## config.mk

```make
export PLATFORM = ihp-sg13g2
export DESIGN_NAME = tft_spi_rx_flat
export DESIGN_NICKNAME = d
export VERILOG_FILES = /design/src/rtl/tft_spi_rx_if.sv /design/src/rtl/tft_spi_rx.sv /design/src/flat_wrapper.sv
export SDC_FILE = /design/constraint.sdc
export NUM_CORES = 1
export LEC_CHECK = 0
export BUFFER_PORTS_ARGS = -buffer_cell sg13g2_buf_2
export CELL_PAD_IN_SITES_DETAIL_PLACEMENT = 1
export CELL_PAD_IN_SITES_GLOBAL_PLACEMENT = 2
export CORE_MARGIN = 35
export CORE_UTILIZATION = 30
export DETAILED_ROUTE_END_ITERATION = 8
export PLACE_DENSITY = 0.73
export SETUP_SLACK_MARGIN = 0.15
export SYNTH_ARGS = -nofsm -noshare
export SYNTH_HDL_FRONTEND = slang
export SYNTH_SLANG_ARGS = --single-unit
```

## constraint.sdc

```tcl
create_clock -name clk -period 1.2 [get_ports clk]
set_input_delay 0.06 -clock clk [delete_from_list [all_inputs] [get_ports clk]]
set_output_delay 0.06 -clock clk [all_outputs]
set_load 0.005 [all_outputs]
```

## src/rtl/tft_spi_rx_if.sv

```systemverilog
// rtl/tft_spi_rx_if.sv - received-byte handshake between tft_spi_rx and its consumer
interface tft_spi_rx_if;
    logic [7:0] rx_data;
    logic       rx_rs;
    logic       rx_valid;
    logic       rx_ready;

    modport master (output rx_data, output rx_rs, output rx_valid, input rx_ready);
    modport slave  (input rx_data, input rx_rs, input rx_valid, output rx_ready);
endinterface

```

## src/rtl/tft_spi_rx.sv

```systemverilog
// rtl/tft_spi_rx.sv - 3-wire TFT panel serial write receiver (start byte + data bytes)
module tft_spi_rx #(
    parameter logic DEV_ID = 1'b0
) (
    input  logic         clk,
    input  logic         rst_n,
    input  logic         lcd_cs_i,
    input  logic         lcd_scl_i,
    input  logic         lcd_sda_i,
    tft_spi_rx_if.master rx,
    output logic         busy,
    output logic [7:0]   byte_cnt,
    output logic         frame_done,
    output logic         hdr_err,
    output logic         frame_err,
    output logic         overrun
);

    typedef enum logic [1:0] {IDLE, HDR, DATA, IGNORE} state_t;

    state_t     state_q, state_d;
    logic       cs_meta_q, cs_sync_q, cs_dly_q;
    logic       scl_meta_q, scl_sync_q, scl_dly_q;
    logic       sda_meta_q, sda_sync_q;
    logic [1:0] settle_q;
    logic [6:0] shift_q, shift_d;
    logic [2:0] bit_cnt_q, bit_cnt_d;
    logic [7:0] rx_data_q, rx_data_d;
    logic       rx_rs_q, rx_rs_d;
    logic       rx_valid_q, rx_valid_d;
    logic       frame_rs_q, frame_rs_d;
    logic [7:0] byte_cnt_q, byte_cnt_d;
    logic       frame_done_q, frame_done_d;
    logic       hdr_err_q, hdr_err_d;
    logic       frame_err_q, frame_err_d;
    logic       overrun_q, overrun_d;
    logic       hdr_bad;

    logic       cs_fall, cs_rise, scl_rise, sample, settled, hdr_ok;
    logic [7:0] byte_full;

    assign cs_fall   = cs_dly_q & ~cs_sync_q;
    assign cs_rise   = ~cs_dly_q & cs_sync_q;
    assign scl_rise  = scl_sync_q & ~scl_dly_q;
    // An SCL edge coinciding with CS release still belongs to the frame.
    assign sample    = scl_rise & (~cs_sync_q | ~cs_dly_q);
    assign settled   = (settle_q == 2'd3);
    assign byte_full = {shift_q, sda_sync_q};
    assign hdr_ok    = (byte_full[7:3] == 5'b01110) && (byte_full[2] == DEV_ID) && !byte_full[0];

    always_ff @(posedge clk or negedge rst_n) begin
        if (!rst_n) begin
            cs_meta_q    <= 1'b1;
            cs_sync_q    <= 1'b1;
            cs_dly_q     <= 1'b1;
            scl_meta_q   <= 1'b0;
            scl_sync_q   <= 1'b0;
            scl_dly_q    <= 1'b0;
            sda_meta_q   <= 1'b0;
            sda_sync_q   <= 1'b0;
            settle_q     <= 2'd0;
            state_q      <= IDLE;
            shift_q      <= 7'd0;
            bit_cnt_q    <= 3'd0;
            rx_data_q    <= 8'd0;
            rx_rs_q      <= 1'b0;
            rx_valid_q   <= 1'b0;
            frame_rs_q   <= 1'b0;
            byte_cnt_q   <= 8'd0;
            frame_done_q <= 1'b0;
            hdr_err_q    <= 1'b0;
            frame_err_q  <= 1'b0;
            overrun_q    <= 1'b0;
        end else begin
            cs_meta_q    <= lcd_cs_i;
            cs_sync_q    <= cs_meta_q;
            cs_dly_q     <= cs_sync_q;
            scl_meta_q   <= lcd_scl_i;
            scl_sync_q   <= scl_meta_q;
            scl_dly_q    <= scl_sync_q;
            sda_meta_q   <= lcd_sda_i;
            sda_sync_q   <= sda_meta_q;
            if (settle_q != 2'd3) settle_q <= settle_q + 2'd1;
            state_q      <= state_d;
            shift_q      <= shift_d;
            bit_cnt_q    <= bit_cnt_d;
            rx_data_q    <= rx_data_d;
            rx_rs_q      <= rx_rs_d;
            rx_valid_q   <= rx_valid_d;
            frame_rs_q   <= frame_rs_d;
            byte_cnt_q   <= byte_cnt_d;
            frame_done_q <= frame_done_d;
            hdr_err_q    <= hdr_err_d;
            frame_err_q  <= frame_err_d;
            overrun_q    <= overrun_d;
        end
    end

    always_comb begin
        state_d      = state_q;
        shift_d      = shift_q;
        bit_cnt_d    = bit_cnt_q;
        rx_data_d    = rx_data_q;
        rx_rs_d      = rx_rs_q;
        rx_valid_d   = rx_valid_q;
        frame_rs_d   = frame_rs_q;
        byte_cnt_d   = byte_cnt_q;
        frame_done_d = 1'b0;
        hdr_err_d    = 1'b0;
        frame_err_d  = 1'b0;
        overrun_d    = 1'b0;
        hdr_bad      = 1'b0;

        if (rx_valid_q && rx.rx_ready) rx_valid_d = 1'b0;

        case (state_q)
            IDLE: begin
                // CS already low when the synchronizers settle: we joined mid-frame.
                if (!cs_sync_q && !settled) begin
                    state_d = IGNORE;
                end else if (cs_fall) begin
                    state_d    = HDR;
                    bit_cnt_d  = 3'd0;
                    shift_d    = 7'd0;
                    byte_cnt_d = 8'd0;
                end
            end
            HDR: begin
                if (sample) begin
                    shift_d   = byte_full[6:0];
                    bit_cnt_d = bit_cnt_q + 3'd1;
                    if (bit_cnt_q == 3'd7) begin
                        if (hdr_ok) begin
                            state_d    = DATA;
                            frame_rs_d = byte_full[1];
                        end else begin
                            state_d   = IGNORE;
                            hdr_err_d = 1'b1;
                            hdr_bad   = 1'b1;
                        end
                    end
                end
                if (cs_rise) begin
                    state_d = IDLE;
                    if (!hdr_bad) begin
                        frame_done_d = 1'b1;
                        frame_err_d  = (bit_cnt_d != 3'd0);
                    end
                end
            end
            DATA: begin
                if (sample) begin
                    shift_d   = byte_full[6:0];
                    bit_cnt_d = bit_cnt_q + 3'd1;
                    if (bit_cnt_q == 3'd7) begin
                        if (byte_cnt_q != 8'hFF) byte_cnt_d = byte_cnt_q + 8'd1;
                        if (!rx_valid_q || rx.rx_ready) begin
                            rx_data_d  = byte_full;
                            rx_rs_d    = frame_rs_q;
                            rx_valid_d = 1'b1;
                        end else begin
                            overrun_d = 1'b1;
                        end
                    end
                end
                if (cs_rise) begin
                    state_d      = IDLE;
                    frame_done_d = 1'b1;
                    frame_err_d  = (bit_cnt_d != 3'd0);
                end
            end
            IGNORE: begin
                if (cs_rise) state_d = IDLE;
            end
            default: state_d = IDLE;
        endcase
    end

    assign rx.rx_data  = rx_data_q;
    assign rx.rx_rs    = rx_rs_q;
    assign rx.rx_valid = rx_valid_q;
    assign busy        = (state_q != IDLE);
    assign byte_cnt    = byte_cnt_q;
    assign frame_done  = frame_done_q;
    assign hdr_err     = hdr_err_q;
    assign frame_err   = frame_err_q;
    assign overrun     = overrun_q;

endmodule

```

## src/flat_wrapper.sv

```systemverilog
// flat-port wrapper written by rule: the top's interface ports become plain ports
module tft_spi_rx_flat 
#(
    parameter logic DEV_ID = 1'b0
)
  (clk, rst_n, lcd_cs_i, lcd_scl_i, lcd_sda_i, busy, byte_cnt, frame_done, hdr_err, frame_err, overrun, rx_rx_data, rx_rx_rs, rx_rx_valid, rx_rx_ready);
  tft_spi_rx_if rx_i ();
  input  logic clk;
  input  logic rst_n;
  input  logic lcd_cs_i;
  input  logic lcd_scl_i;
  input  logic lcd_sda_i;
  output logic busy;
  output logic [7:0] byte_cnt;
  output logic frame_done;
  output logic hdr_err;
  output logic frame_err;
  output logic overrun;
  output wire logic [$bits(rx_i.rx_data)-1:0] rx_rx_data;
  output wire logic [$bits(rx_i.rx_rs)-1:0] rx_rx_rs;
  output wire logic [$bits(rx_i.rx_valid)-1:0] rx_rx_valid;
  input wire logic [$bits(rx_i.rx_ready)-1:0] rx_rx_ready;
  assign rx_rx_data = rx_i.rx_data;
  assign rx_rx_rs = rx_i.rx_rs;
  assign rx_rx_valid = rx_i.rx_valid;
  assign rx_i.rx_ready = rx_rx_ready;
  tft_spi_rx #(.DEV_ID(DEV_ID)) u_core (.clk(clk), .rst_n(rst_n), .lcd_cs_i(lcd_cs_i), .lcd_scl_i(lcd_scl_i), .lcd_sda_i(lcd_sda_i), .rx(rx_i), .busy(busy), .byte_cnt(byte_cnt), .frame_done(frame_done), .hdr_err(hdr_err), .frame_err(frame_err), .overrun(overrun));
endmodule
```

==> results.json, run 1 <==
{
  "drtIter0Drc": 60,
  "core-area_um2": 13230,
  "pwr-share-comb_pct": 26.3,
  "rsz0062_at_grt": "yes",
  "gp_congestion": 0.4847,
  "worstReg2RegStart": "u_core.scl_dly_q",
  "synthTopCellsByArea": "dfrbpq_1 (54%), mux2_1 (7.1%), a221oi_1 (4.2%), o21ai_1 (4.2%), nor2_1 (3.2%)",
  "maxUsedRoutingLayer": "Metal4",
  "dr_wl_metal4_um": 80,
  "r2r.worst_path.cells": 7,
  "slew_headroom_pct": 90.63,
  "skew_ns": 0.006349,
  "drc": 0,
  "synth_nets": 229,
  "die_w_um": 186.9,
  "critPathRequiredTime_ns": 1.30,
  "switchingPower_w": 0.001016,
  "ys_seq_area_share_pct": 53.74,
  "syn2layout_area_growth_pct": 22.95,
  "antenna_found_initial": 0,
  "clk_pin_slew_worst_paths_ns": 0.05,
  "cts_max_level": 3,
  "powerDensity_nw_per_um2": 798.0,
  "maxCapViolations": 0,
  "min_period_ns": 1.076,
  "setup.worst_path.class": "flip-flop to flip-flop",
  "rr_endpoint": "u_core.shift_q[3]",
  "grt_usage_pct": 3.527,
  "startpoint": "u_core.scl_dly_q",
  "antenna_cells": 0,
  "min_path_type": "primary input to flip-flop",
  "finalSetupViolCount": 0,
  "insertion_delay_ns": 0.23,
  "yosysTopAreaCell": "dfrbpq_1",
  "finalPower_w": 0.004025,
  "slew_violations": 0,
  "tightest_slew_ns": 0.2350,
  "die_y_um": 186.9,
  "clockBufferDepth": 2,
  "cts_buffers": 9,
  "setup_tns_ns": 0,
  "synth_area_um2": 4102,
  "viasPerCell": 6.321,
  "hold_viol_final": 0,
  "fin_nets": 317,
  "grt_pass1_vias": 2067,
  "synth_top_cell_area_share_pct": 53.74,
  "routed_wl_mm": 8.987,
  "arrival_ns": 1.18,
  "fmaxAchievable_mhz": 929.3,
  "routed-wl-metal3_mm": 3.931,
  "finalInstanceArea_um2": 5044,
  "p_sw_share_pct": 25.24,
  "dpl-instance-area_um2": 4560,
  "io_pins": 29,
  "final_antenna_net_count": 0,
  "grt_max_degree": 9,
  "vias": 1972,
  "numPortBuffers": 28,
  "synth_seq_cells": 45,
  "cts_sinks": 45,
  "initial_utilization_pct": 31.02,
  "root_buffer": "buf_4",
  "ys_warn_count": 1,
  "taps": 0,
  "wl_per_cell_um": 28.80,
  "dieArea_um2": 34950,
  "postLayoutCoreUtil_pct": 38.13,
  "cp-start-kind": "flip-flop",
  "drive_gt1_share_pct": 23.08,
  "cts_tree": "built",
  "clkPwrFrac_pct": 15.4,
  "grt-ovfl-total": 0,
  "syn_inst": 223,
  "crit_fanout": 7,
  "crit_path_end_kind": "flip-flop",
  "wl_metal2_mm": 4.975,
  "setup.worst_path.end": "u_core.shift_q[3]",
  "r2r_slack_ns": 0.12,
  "peakVddDrop_v": 0.008081,
  "synth.distinct_cells": 27,
  "rows": 30,
  "drtPass1Iterations": 4,
  "p_int_w": 0.003009,
  "status": "finished, final reports clean",
  "timing.final.crit_share_pct": 89.67,
  "seqPwrFrac_pct": 58.3,
  "fill_cells": 918,
  "syn_area_per_cell_um2": 18.40,
  "dp_hpwl_mm": 6.615,
  "regArea_um2": 2212,
  "leakage_nw": 511.1,
  "drv_fanout": 0,
  "fin_hold_ws_ns": 0.04579,
  "multi_input_area_um2": 1725,
  "grt_pass1_wl_mm": 13.80
}
## cell usage after synthesis
library cell  instances
a22oi_1               1
nand3b_1              4
nor4_1                4
inv_1                14
buf_1                 9
nor3_1                3
dfrbpq_1             45
or4_1                 8
nand2_1               9
mux2_1               16
a21oi_1              11
nand2b_1              6
and3_1                2
a221oi_1             12
nor2b_1               9
and2_1                2
buf_8                 3
o21ai_1              19
nand3_1               5
nor2_1               18
or2_1                 4
a21o_1                3
nor4_2                1
nand4_1              10
buf_4                 1
and4_1                3
nor3_2                1
## how the worst min path moves through the flow
stage,start,to,slack [ns],depth (start not counted)
floorplan,lcd_scl_i,u_core.scl_meta_q,0.09,0
global placement,lcd_sda_i,u_core.sda_meta_q,0.15,1
detailed placement,lcd_sda_i,u_core.sda_meta_q,0.15,1
CTS,rx_rx_ready,u_core.overrun,0.03,3
global route,rx_rx_ready,u_core.overrun,0.04,3
finish,rx_rx_ready,u_core.overrun,0.05,3
## stage by stage
step | std cells | worst slack, ns
after floorplan | 223 | 0.1519
after global placement | 281 | 0.06627
after detailed placement | 281 | 0.03577
after CTS | 302 | 0.1266
after global routing | 312 | 0.05852
final | 312 | 0.1239
## cell usage in the layout (no fill, tap or decap), types with 2 or more instances in the layout
| cell | netlist | final |
|---|---|---|
| buf_8 | 3 | 6 |
| dfrbpq_2 | 0 | 4 |
| mux2_1 | 16 | 16 |
| nand3_1 | 5 | 5 |
| buf_1 | 9 | 38 |
| or4_1 | 8 | 8 |
| and4_1 | 3 | 3 |
| and3_1 | 2 | 2 |
| nand3b_1 | 4 | 4 |
| a221oi_1 | 12 | 12 |
| nand4_1 | 10 | 10 |
| nor4_2 | 1 | 3 |
| nor2_1 | 18 | 17 |
| dlygate4sd3_1 | 0 | 3 |
| a21oi_1 | 11 | 10 |
| nand2b_1 | 6 | 5 |
| nor2b_1 | 9 | 9 |
| or2_1 | 4 | 4 |
| nor3_2 | 1 | 3 |
| inv_1 | 14 | 17 |
| nor4_1 | 4 | 2 |
| buf_4 | 1 | 14 |
| and2_1 | 2 | 2 |
| buf_2 | 0 | 38 |
| a21o_1 | 3 | 3 |
| o21ai_1 | 19 | 19 |
| nand2_1 | 9 | 8 |
| dfrbpq_1 | 45 | 41 |
## registers in the layout (all words and copies together), names as in the netlist, 2 cells and up
register and cells:
u_core.rx.rx_data 8, u_core.settle_q 2, u_core.state_q 2, u_core.shift_q 7, u_core.bit_cnt_q 3, u_core.byte_cnt 8
## layout make-up
type,instances,area share (%)
sequential,45,43.85
multi-input combinational,151,34.21
timing repair buffer,90,17.52
clock buffer,9,2.590
inverter,14,1.511
clock inverter,3,0.3237
## cell families after synthesis
kind of cell	after synthesis	share of synthesized area [%]
DFF	45	53.74
AOI/OAI and AO/OA	46	12.07
buffers and inverters	27	5.529
muxes	16	7.077
and+or+nand+nor	89	21.58
## power by group through the flow
stage,Sequential [W],Clock (W),Combinational [W]
after floorplan,0.00239,0,0.000630
after global placement,0.00237,0,0.000915
after detailed placement,0.00237,0,0.000937
after CTS,0.00234,0.000643,0.00101
after global routing,0.00236,0.000693,0.00118
final,0.00234,0.000620,0.00106
## per-layer routing
| metal | up-vias | GRT usage [%] |
|---|---|---|
| Metal5 | - | 0 |
| Metal4 | 0 | 0 |
| Metal3 | 20 | 5.484 |
| Metal2 | 927 | 8.990 |
| Metal1 | 1025 | - |
## worst max-delay path, cell delays in order, from the launching register on
cell and delay, ns:
dfrbpq_1 0.18, nand2b_2 0.14, buf_1 0.10, buf_8 0.08, buf_4 0.09, or4_1 0.19, o21ai_1 0.06, a221oi_1 0.10
## timing repair
action / in CTS / in global routing
hold endpoints to repair: 3 / 0
setup buffers: 6 / 10
resized for setup: 17 / 14
setup endpoints to repair: 28 / 33
hold buffers: 3 / 0
pin swaps: 2 / 11
Power figures use the tool's default switching activity.
==> run 2, diff against run 1 <==
==> constraint.sdc (replaced) <==
create_clock -name clk -period 1.2 [get_ports clk]
set_input_delay 0.06 -clock clk [delete_from_list [all_inputs] [get_ports clk]]
set_output_delay 0.06 -clock clk [all_outputs]
set_load 0.05 [all_outputs]
==> run 2 against run 1 <==
  * Worst hold slack improved by 0.0084 ns
  * Die area unchanged
  * Sequential cell count unchanged
  * Cell area decreased by 2.3%
  * Count of clock-buffer cells in the layout increased by 4
  * Global-route usage fell by 0.11 points
  * Power increased by 2.1%
  * Register-to-register slack about the same
  * Final cell count down 1.9%
  * Routed wire length decreased by 4.5%
  * Highest routed layer is now Metal5
==> results.json, run 2 (synthesis results as in run 1) <==
{
  "cts_buffers": 9,
  "cts_sinks": 45,
  "min_path_type": "primary input to flip-flop",
  "setup.worst_path.class": "flip-flop to flip-flop",
  "initial_utilization_pct": 31.02,
  "clk_pin_slew_worst_paths_ns": 0.06,
  "drtPass1Iterations": 4,
  "min_period_ns": 1.069,
  "arrival_ns": 1.19,
  "hold_end": "u_core.overrun",
  "tightest_slew_ns": 0.2603,
  "crit_path_end_kind": "flip-flop",
  "final_antenna_net_count": 0,
  "post-place-ws_ns": 0.04998,
  "antenna_cells": 0,
  "grt_usage_pct": 3.417,
  "core-area_um2": 13230,
  "die_w_um": 186.9,
  "cts_max_level": 3,
  "grt_max_degree": 9,
  "viasPerCell": 6.314,
  "slew_violations": 0,
  "postLayoutCoreUtil_pct": 37.24,
  "grt_pass1_wl_mm": 13.61,
  "rr_endpoint": "u_core.byte_cnt[5]",
  "drive_gt1_share_pct": 22.88,
  "grt_pass1_vias": 2111,
  "worstReg2RegStart": "u_core.scl_dly_q",
  "routed-wl-metal3_mm": 3.871,
  "slew_headroom_pct": 89.62,
  "r2r_slack_ns": 0.13,
  "r2r.worst_path.cells": 5,
  "drv_fanout": 0,
  "root_buffer": "buf_4",
  "finalSetupViolCount": 0,
  "vias": 1932,
  "numPortBuffers": 28,
  "cts_tree": "built",
  "insertion_delay_ns": 0.24,
  "antenna_found_initial": 0,
  "rsz0062_at_grt": "yes",
  "routed_wl_mm": 8.580,
  "io_pins": 29,
  "maxCapViolations": 0,
  "dpl-instance-area_um2": 4549,
  "die_y_um": 186.9,
  "final_cell_mix": "buf_2 (38), dfrbpq_1 (38), buf_1 (36)",
  "fill_cells": 929,
  "critPathRequiredTime_ns": 1.32,
  "fin_nets": 307,
  "grt-ovfl-total": 0,
  "skew_ns": 0.01331,
  "taps": 0,
  "hold_viol_final": 0,
  "drc": 0,
  "peakVddDrop_v": 0.01319,
  "wl_metal2_mm": 4.620,
  "powerDensity_nw_per_um2": 834.4,
  "dr_wl_metal4_um": 58,
  "min-delay-start": "rx_rx_ready",
  "dp_hpwl_mm": 6.509,
  "finalInstanceArea_um2": 4926,
  "cp-start-kind": "flip-flop",
  "dieArea_um2": 34950,
  "crit_fanout": 5,
  "status": "finished, final reports clean",
  "drtIter0Drc": 77,
  "syn2layout_area_growth_pct": 20.08,
  "fmaxAchievable_mhz": 935.8,
  "clockBufferDepth": 2,
  "wl_per_cell_um": 28.04,
  "setup_tns_ns": 0,
  "gp_congestion": 0.4873,
  "rows": 30,
  "worstHoldPathCells": 3,
  "timing.final.crit_share_pct": 89.05,
  "leakage_nw": 516.7,
  "layout_setup_ws_ns": 0.1314
}
==> run 2: power breakdown <==
group	internal, W	switching (W)
logic	0.000466	0.000636
clock network	0.000321	0.000349
registers	0.00226	0.0000748
==> run 2: metal layers <==
layer / up-vias / track usage [%] / share of wire (%)
Metal3: 12 / 5.605 / 45
Metal4: 3 / 0 / 0.68
Metal2: 899 / 8.340 / 54
Metal5: - / 0 / 0.34
Metal1: 1018 / - / -
==> run 2: repair_timing <==
item | 4_1_cts | 5_1_grt
setup buffers | 3 | 3
endpoints found under the hold margin | 3 | 0
pin swaps | 2 | 4
cloned | 0 | 0
resized for setup | 11 | 14
setup endpoints to repair | 29 | 33
hold buffers | 3 | 0
==> run 2: area by class of cell <==
type | count | area [µm²] | share of cell area, %
Sequential cell | 45 | 2217 | 45.01
Multi-Input combinational cell | 151 | 1702 | 34.55
Timing Repair Buffer | 80 | 754.8 | 15.32
Clock buffer | 13 | 159.7 | 3.241
Inverter | 14 | 76.20 | 1.547
Clock inverter | 3 | 16.33 | 0.3315
==> run 2: how the worst max path moves through the flow <==
| stage | startpoint | to | slack, ns | cells past startpoint |
|---|---|---|---|---|
| after floorplan | u_core.state_q[0] | u_core.byte_cnt[6] | 0.14 | 6 |
| after global placement | u_core.state_q[0] | u_core.shift_q[4] | 0.08 | 6 |
| after detailed placement | u_core.scl_dly_q | u_core.byte_cnt[7] | 0.05 | 6 |
| after CTS | u_core.scl_dly_q | u_core.rx.rx_data[7] | 0.12 | 5 |
| after global routing | u_core.scl_dly_q | u_core.byte_cnt[5] | 0.06 | 5 |
| final | u_core.scl_dly_q | u_core.byte_cnt[5] | 0.13 | 5 |
==> run 2: through the flow <==
stage	hold slack (ns)	instances	power, W
6_report	0.05417	306	0.004110
3_3_place_gp	0.1514	281	0.003365
4_1_cts	0.03349	303	0.004078
2_1_floorplan	0.09223	223	0.003072
5_1_grt	0.04971	306	0.004321
3_5_place_dp	0.1525	281	0.003370
==> run 2: critical path, cell delays in order, from the launching register on <==
cell      delay (ns)
dfrbpq_1        0.18
nand2b_2        0.12
nor4_2          0.19
buf_2           0.15
nand4_1         0.14
mux2_1          0.16
==> run 3, diff against run 2 <==
--- a/config.mk
+++ b/config.mk
@@ -12,7 +12,7 @@
 export CORE_UTILIZATION = 30
 export DETAILED_ROUTE_END_ITERATION = 8
 export PLACE_DENSITY = 0.73
-export SETUP_SLACK_MARGIN = 0.15
+export SETUP_SLACK_MARGIN = 0.02
 export SYNTH_ARGS = -nofsm -noshare
 export SYNTH_HDL_FRONTEND = slang
 export SYNTH_SLANG_ARGS = --single-unit
==> run 3 against run 2 <==
  * Utilization fell by 1.1 points
  * Count of clock-buffer cells in the layout fell by 4
  * Clock skew fell by 0.0078 ns
  * Maximum frequency fell by 2.1%
  * Setup slack got worse by 0.022 ns
  * Global-route usage rose by 0.085 points
  * Via count fell by 1.4%
  * Clock power fell by 6.7%
  * First-iteration DRC count fell by 14%
  * Critical endpoint is now u_core.shift_q[3]
  * Largest power group unchanged
==> results.json, run 3 (synthesis results as in run 1) <==
{
  "status": "finished, final reports clean",
  "skew_ns": 0.005502,
  "crit_fanout": 7,
  "die_w_um": 186.9,
  "drc": 0,
  "antenna_cells": 0,
  "switchingPower_w": 0.001033,
  "maxCapViolations": 0,
  "dp_hpwl_mm": 6.615,
  "cts_max_level": 3,
  "grt_max_degree": 9,
  "hold_viol_final": 0,
  "cts_sinks": 45,
  "slew_violations": 0,
  "io_pins": 29,
  "critPathRequiredTime_ns": 1.30,
  "drtIter0Drc": 66,
  "clockBufferDepth": 2,
  "drv_fanout": 0,
  "dpl-instance-area_um2": 4560,
  "core-area_um2": 13230,
  "p_int_w": 0.002948,
  "taps": 0,
  "vias": 1905,
  "gp_congestion": 0.4847,
  "setup_tns_ns": 0,
  "final_common_cell": "dfrbpq_1",
  "antenna_found_initial": 0,
  "syn2layout_area_growth_pct": 16.54,
  "die_y_um": 186.9,
  "fin_hold_ws_ns": 0.03267,
  "cts_buffers": 9,
  "root_buffer": "buf_4",
  "timing.final.crit_share_pct": 90.92,
  "instances_no_fill": 296,
  "slew_headroom_pct": 88.60,
  "powerDensity_nw_per_um2": 832.9,
  "routed_wl_mm": 8.653,
  "finalInstanceArea_um2": 4781,
  "rsz0062_at_grt": "no",
  "fin_nets": 301,
  "grt_pass1_vias": 2041,
  "leakage_nw": 522.4,
  "grt-ovfl-total": 0,
  "p_sw_share_pct": 25.95,
  "final_cell_mix": "dfrbpq_1 (45), buf_2 (39), buf_1 (29)",
  "fill_cells": 939,
  "final_antenna_net_count": 0,
  "clk_pin_slew_worst_paths_ns": 0.05,
  "wl_per_cell_um": 29.23,
  "min_period_ns": 1.091,
  "fmaxAchievable_mhz": 916.6,
  "numPortBuffers": 28,
  "crit_path_end_kind": "flip-flop",
  "tightest_slew_ns": 0.2859,
  "initial_utilization_pct": 31.02,
  "arrival_ns": 1.20,
  "cts_tree": "built",
  "drtPass1Iterations": 4,
  "seqPwrFrac_pct": 59.0,
  "drive_gt1_share_pct": 18.92,
  "finalPower_w": 0.003982,
  "peakVddDrop_v": 0.008124,
  "dp.cells": 281,
  "grt_pass1_wl_mm": 13.69,
  "grt_usage_pct": 3.501,
  "cts_setup_buffers": 0,
  "rows": 30,
  "setup.worst_path.class": "flip-flop to flip-flop",
  "clkPwrFrac_pct": 15.7,
  "insertion_delay_ns": 0.23,
  "viasPerCell": 6.436,
  "pwr-share-comb_pct": 25.3,
  "dieArea_um2": 34950,
  "finalSetupViolCount": 0,
  "cp-start-kind": "flip-flop",
  "min_path_type": "primary input to flip-flop"
}
[run 3: cell count changes in the layout (fill, tap and decap cells not counted), sizes merged]
cell,change
buf,-10
[run 3: timing repair]
item / CTS / global route
setup endpoints to repair: 1 / 19
endpoints found under the hold margin: 3 / 0
hold buffers: 3 / 0
gates resized for setup: 1 / 7
[run 3: critical path, stage by stage, from the launching register on]
cell and delay (ns):
dfrbpq_1 0.18, nand2b_2 0.14, buf_1 0.11, buf_1 0.15, or4_1 0.22, o21ai_1 0.06
a221oi_1 0.10
[run 3: final cells by class]
cell class / count / area (µm²) / share of cell area, %
clock inverter: 3 / 16.33 / 0.3416
clock buffer: 9 / 130.6 / 2.732
inverter: 14 / 76.20 / 1.594
sequential: 45 / 2205 / 46.11
timing repair buffer: 74 / 665.9 / 13.93
multi-input combinational: 151 / 1687 / 35.29
[run 3: layer usage]
metal	vias up	wire length [µm]	global-route usage (%)	share of wire, %
Metal3	17	3888	5.484	45
Metal5	-	0	0	0
Metal1	990	-	-	-
Metal2	898	4706	8.875	54
Metal4	0	58	0	0.67
[run 3: power by group through the flow]
stage	Sequential (W)	Combinational [W]	Clock (W)
floorplan	0.00241	0.000663	0
global placement	0.00237	0.000965	0
detailed placement	0.00237	0.000987	0
CTS	0.00235	0.000999	0.000643
global route	0.00236	0.00113	0.000695
finish	0.00235	0.00101	0.000625
[run 3: worst paths after layout]
kind,slack [ns],from,end,cells past startpoint
max in group asynchronous,0.75,rst_n,u_core.cs_meta_q,3
min in group asynchronous,0.08,rst_n,u_core.rx.rx_data[7],1
min,0.03,rx_rx_ready,u_core.overrun,3
max reg2reg,0.11,u_core.scl_dly_q,u_core.shift_q[3],6
max,0.11,u_core.scl_dly_q,u_core.shift_q[3],6
min reg2reg,0.20,u_core.cs_meta_q,u_core.cs_sync_q,0
[run 3: stage by stage]
step	setup slack [ns]	utilization (%)
after detailed placement	0.03577	34.47
after CTS	0.03694	35.97
final	0.1090	36.15
after global routing	0.02326	36.15
after global placement	0.06627	34.47
after floorplan	0.1230	-
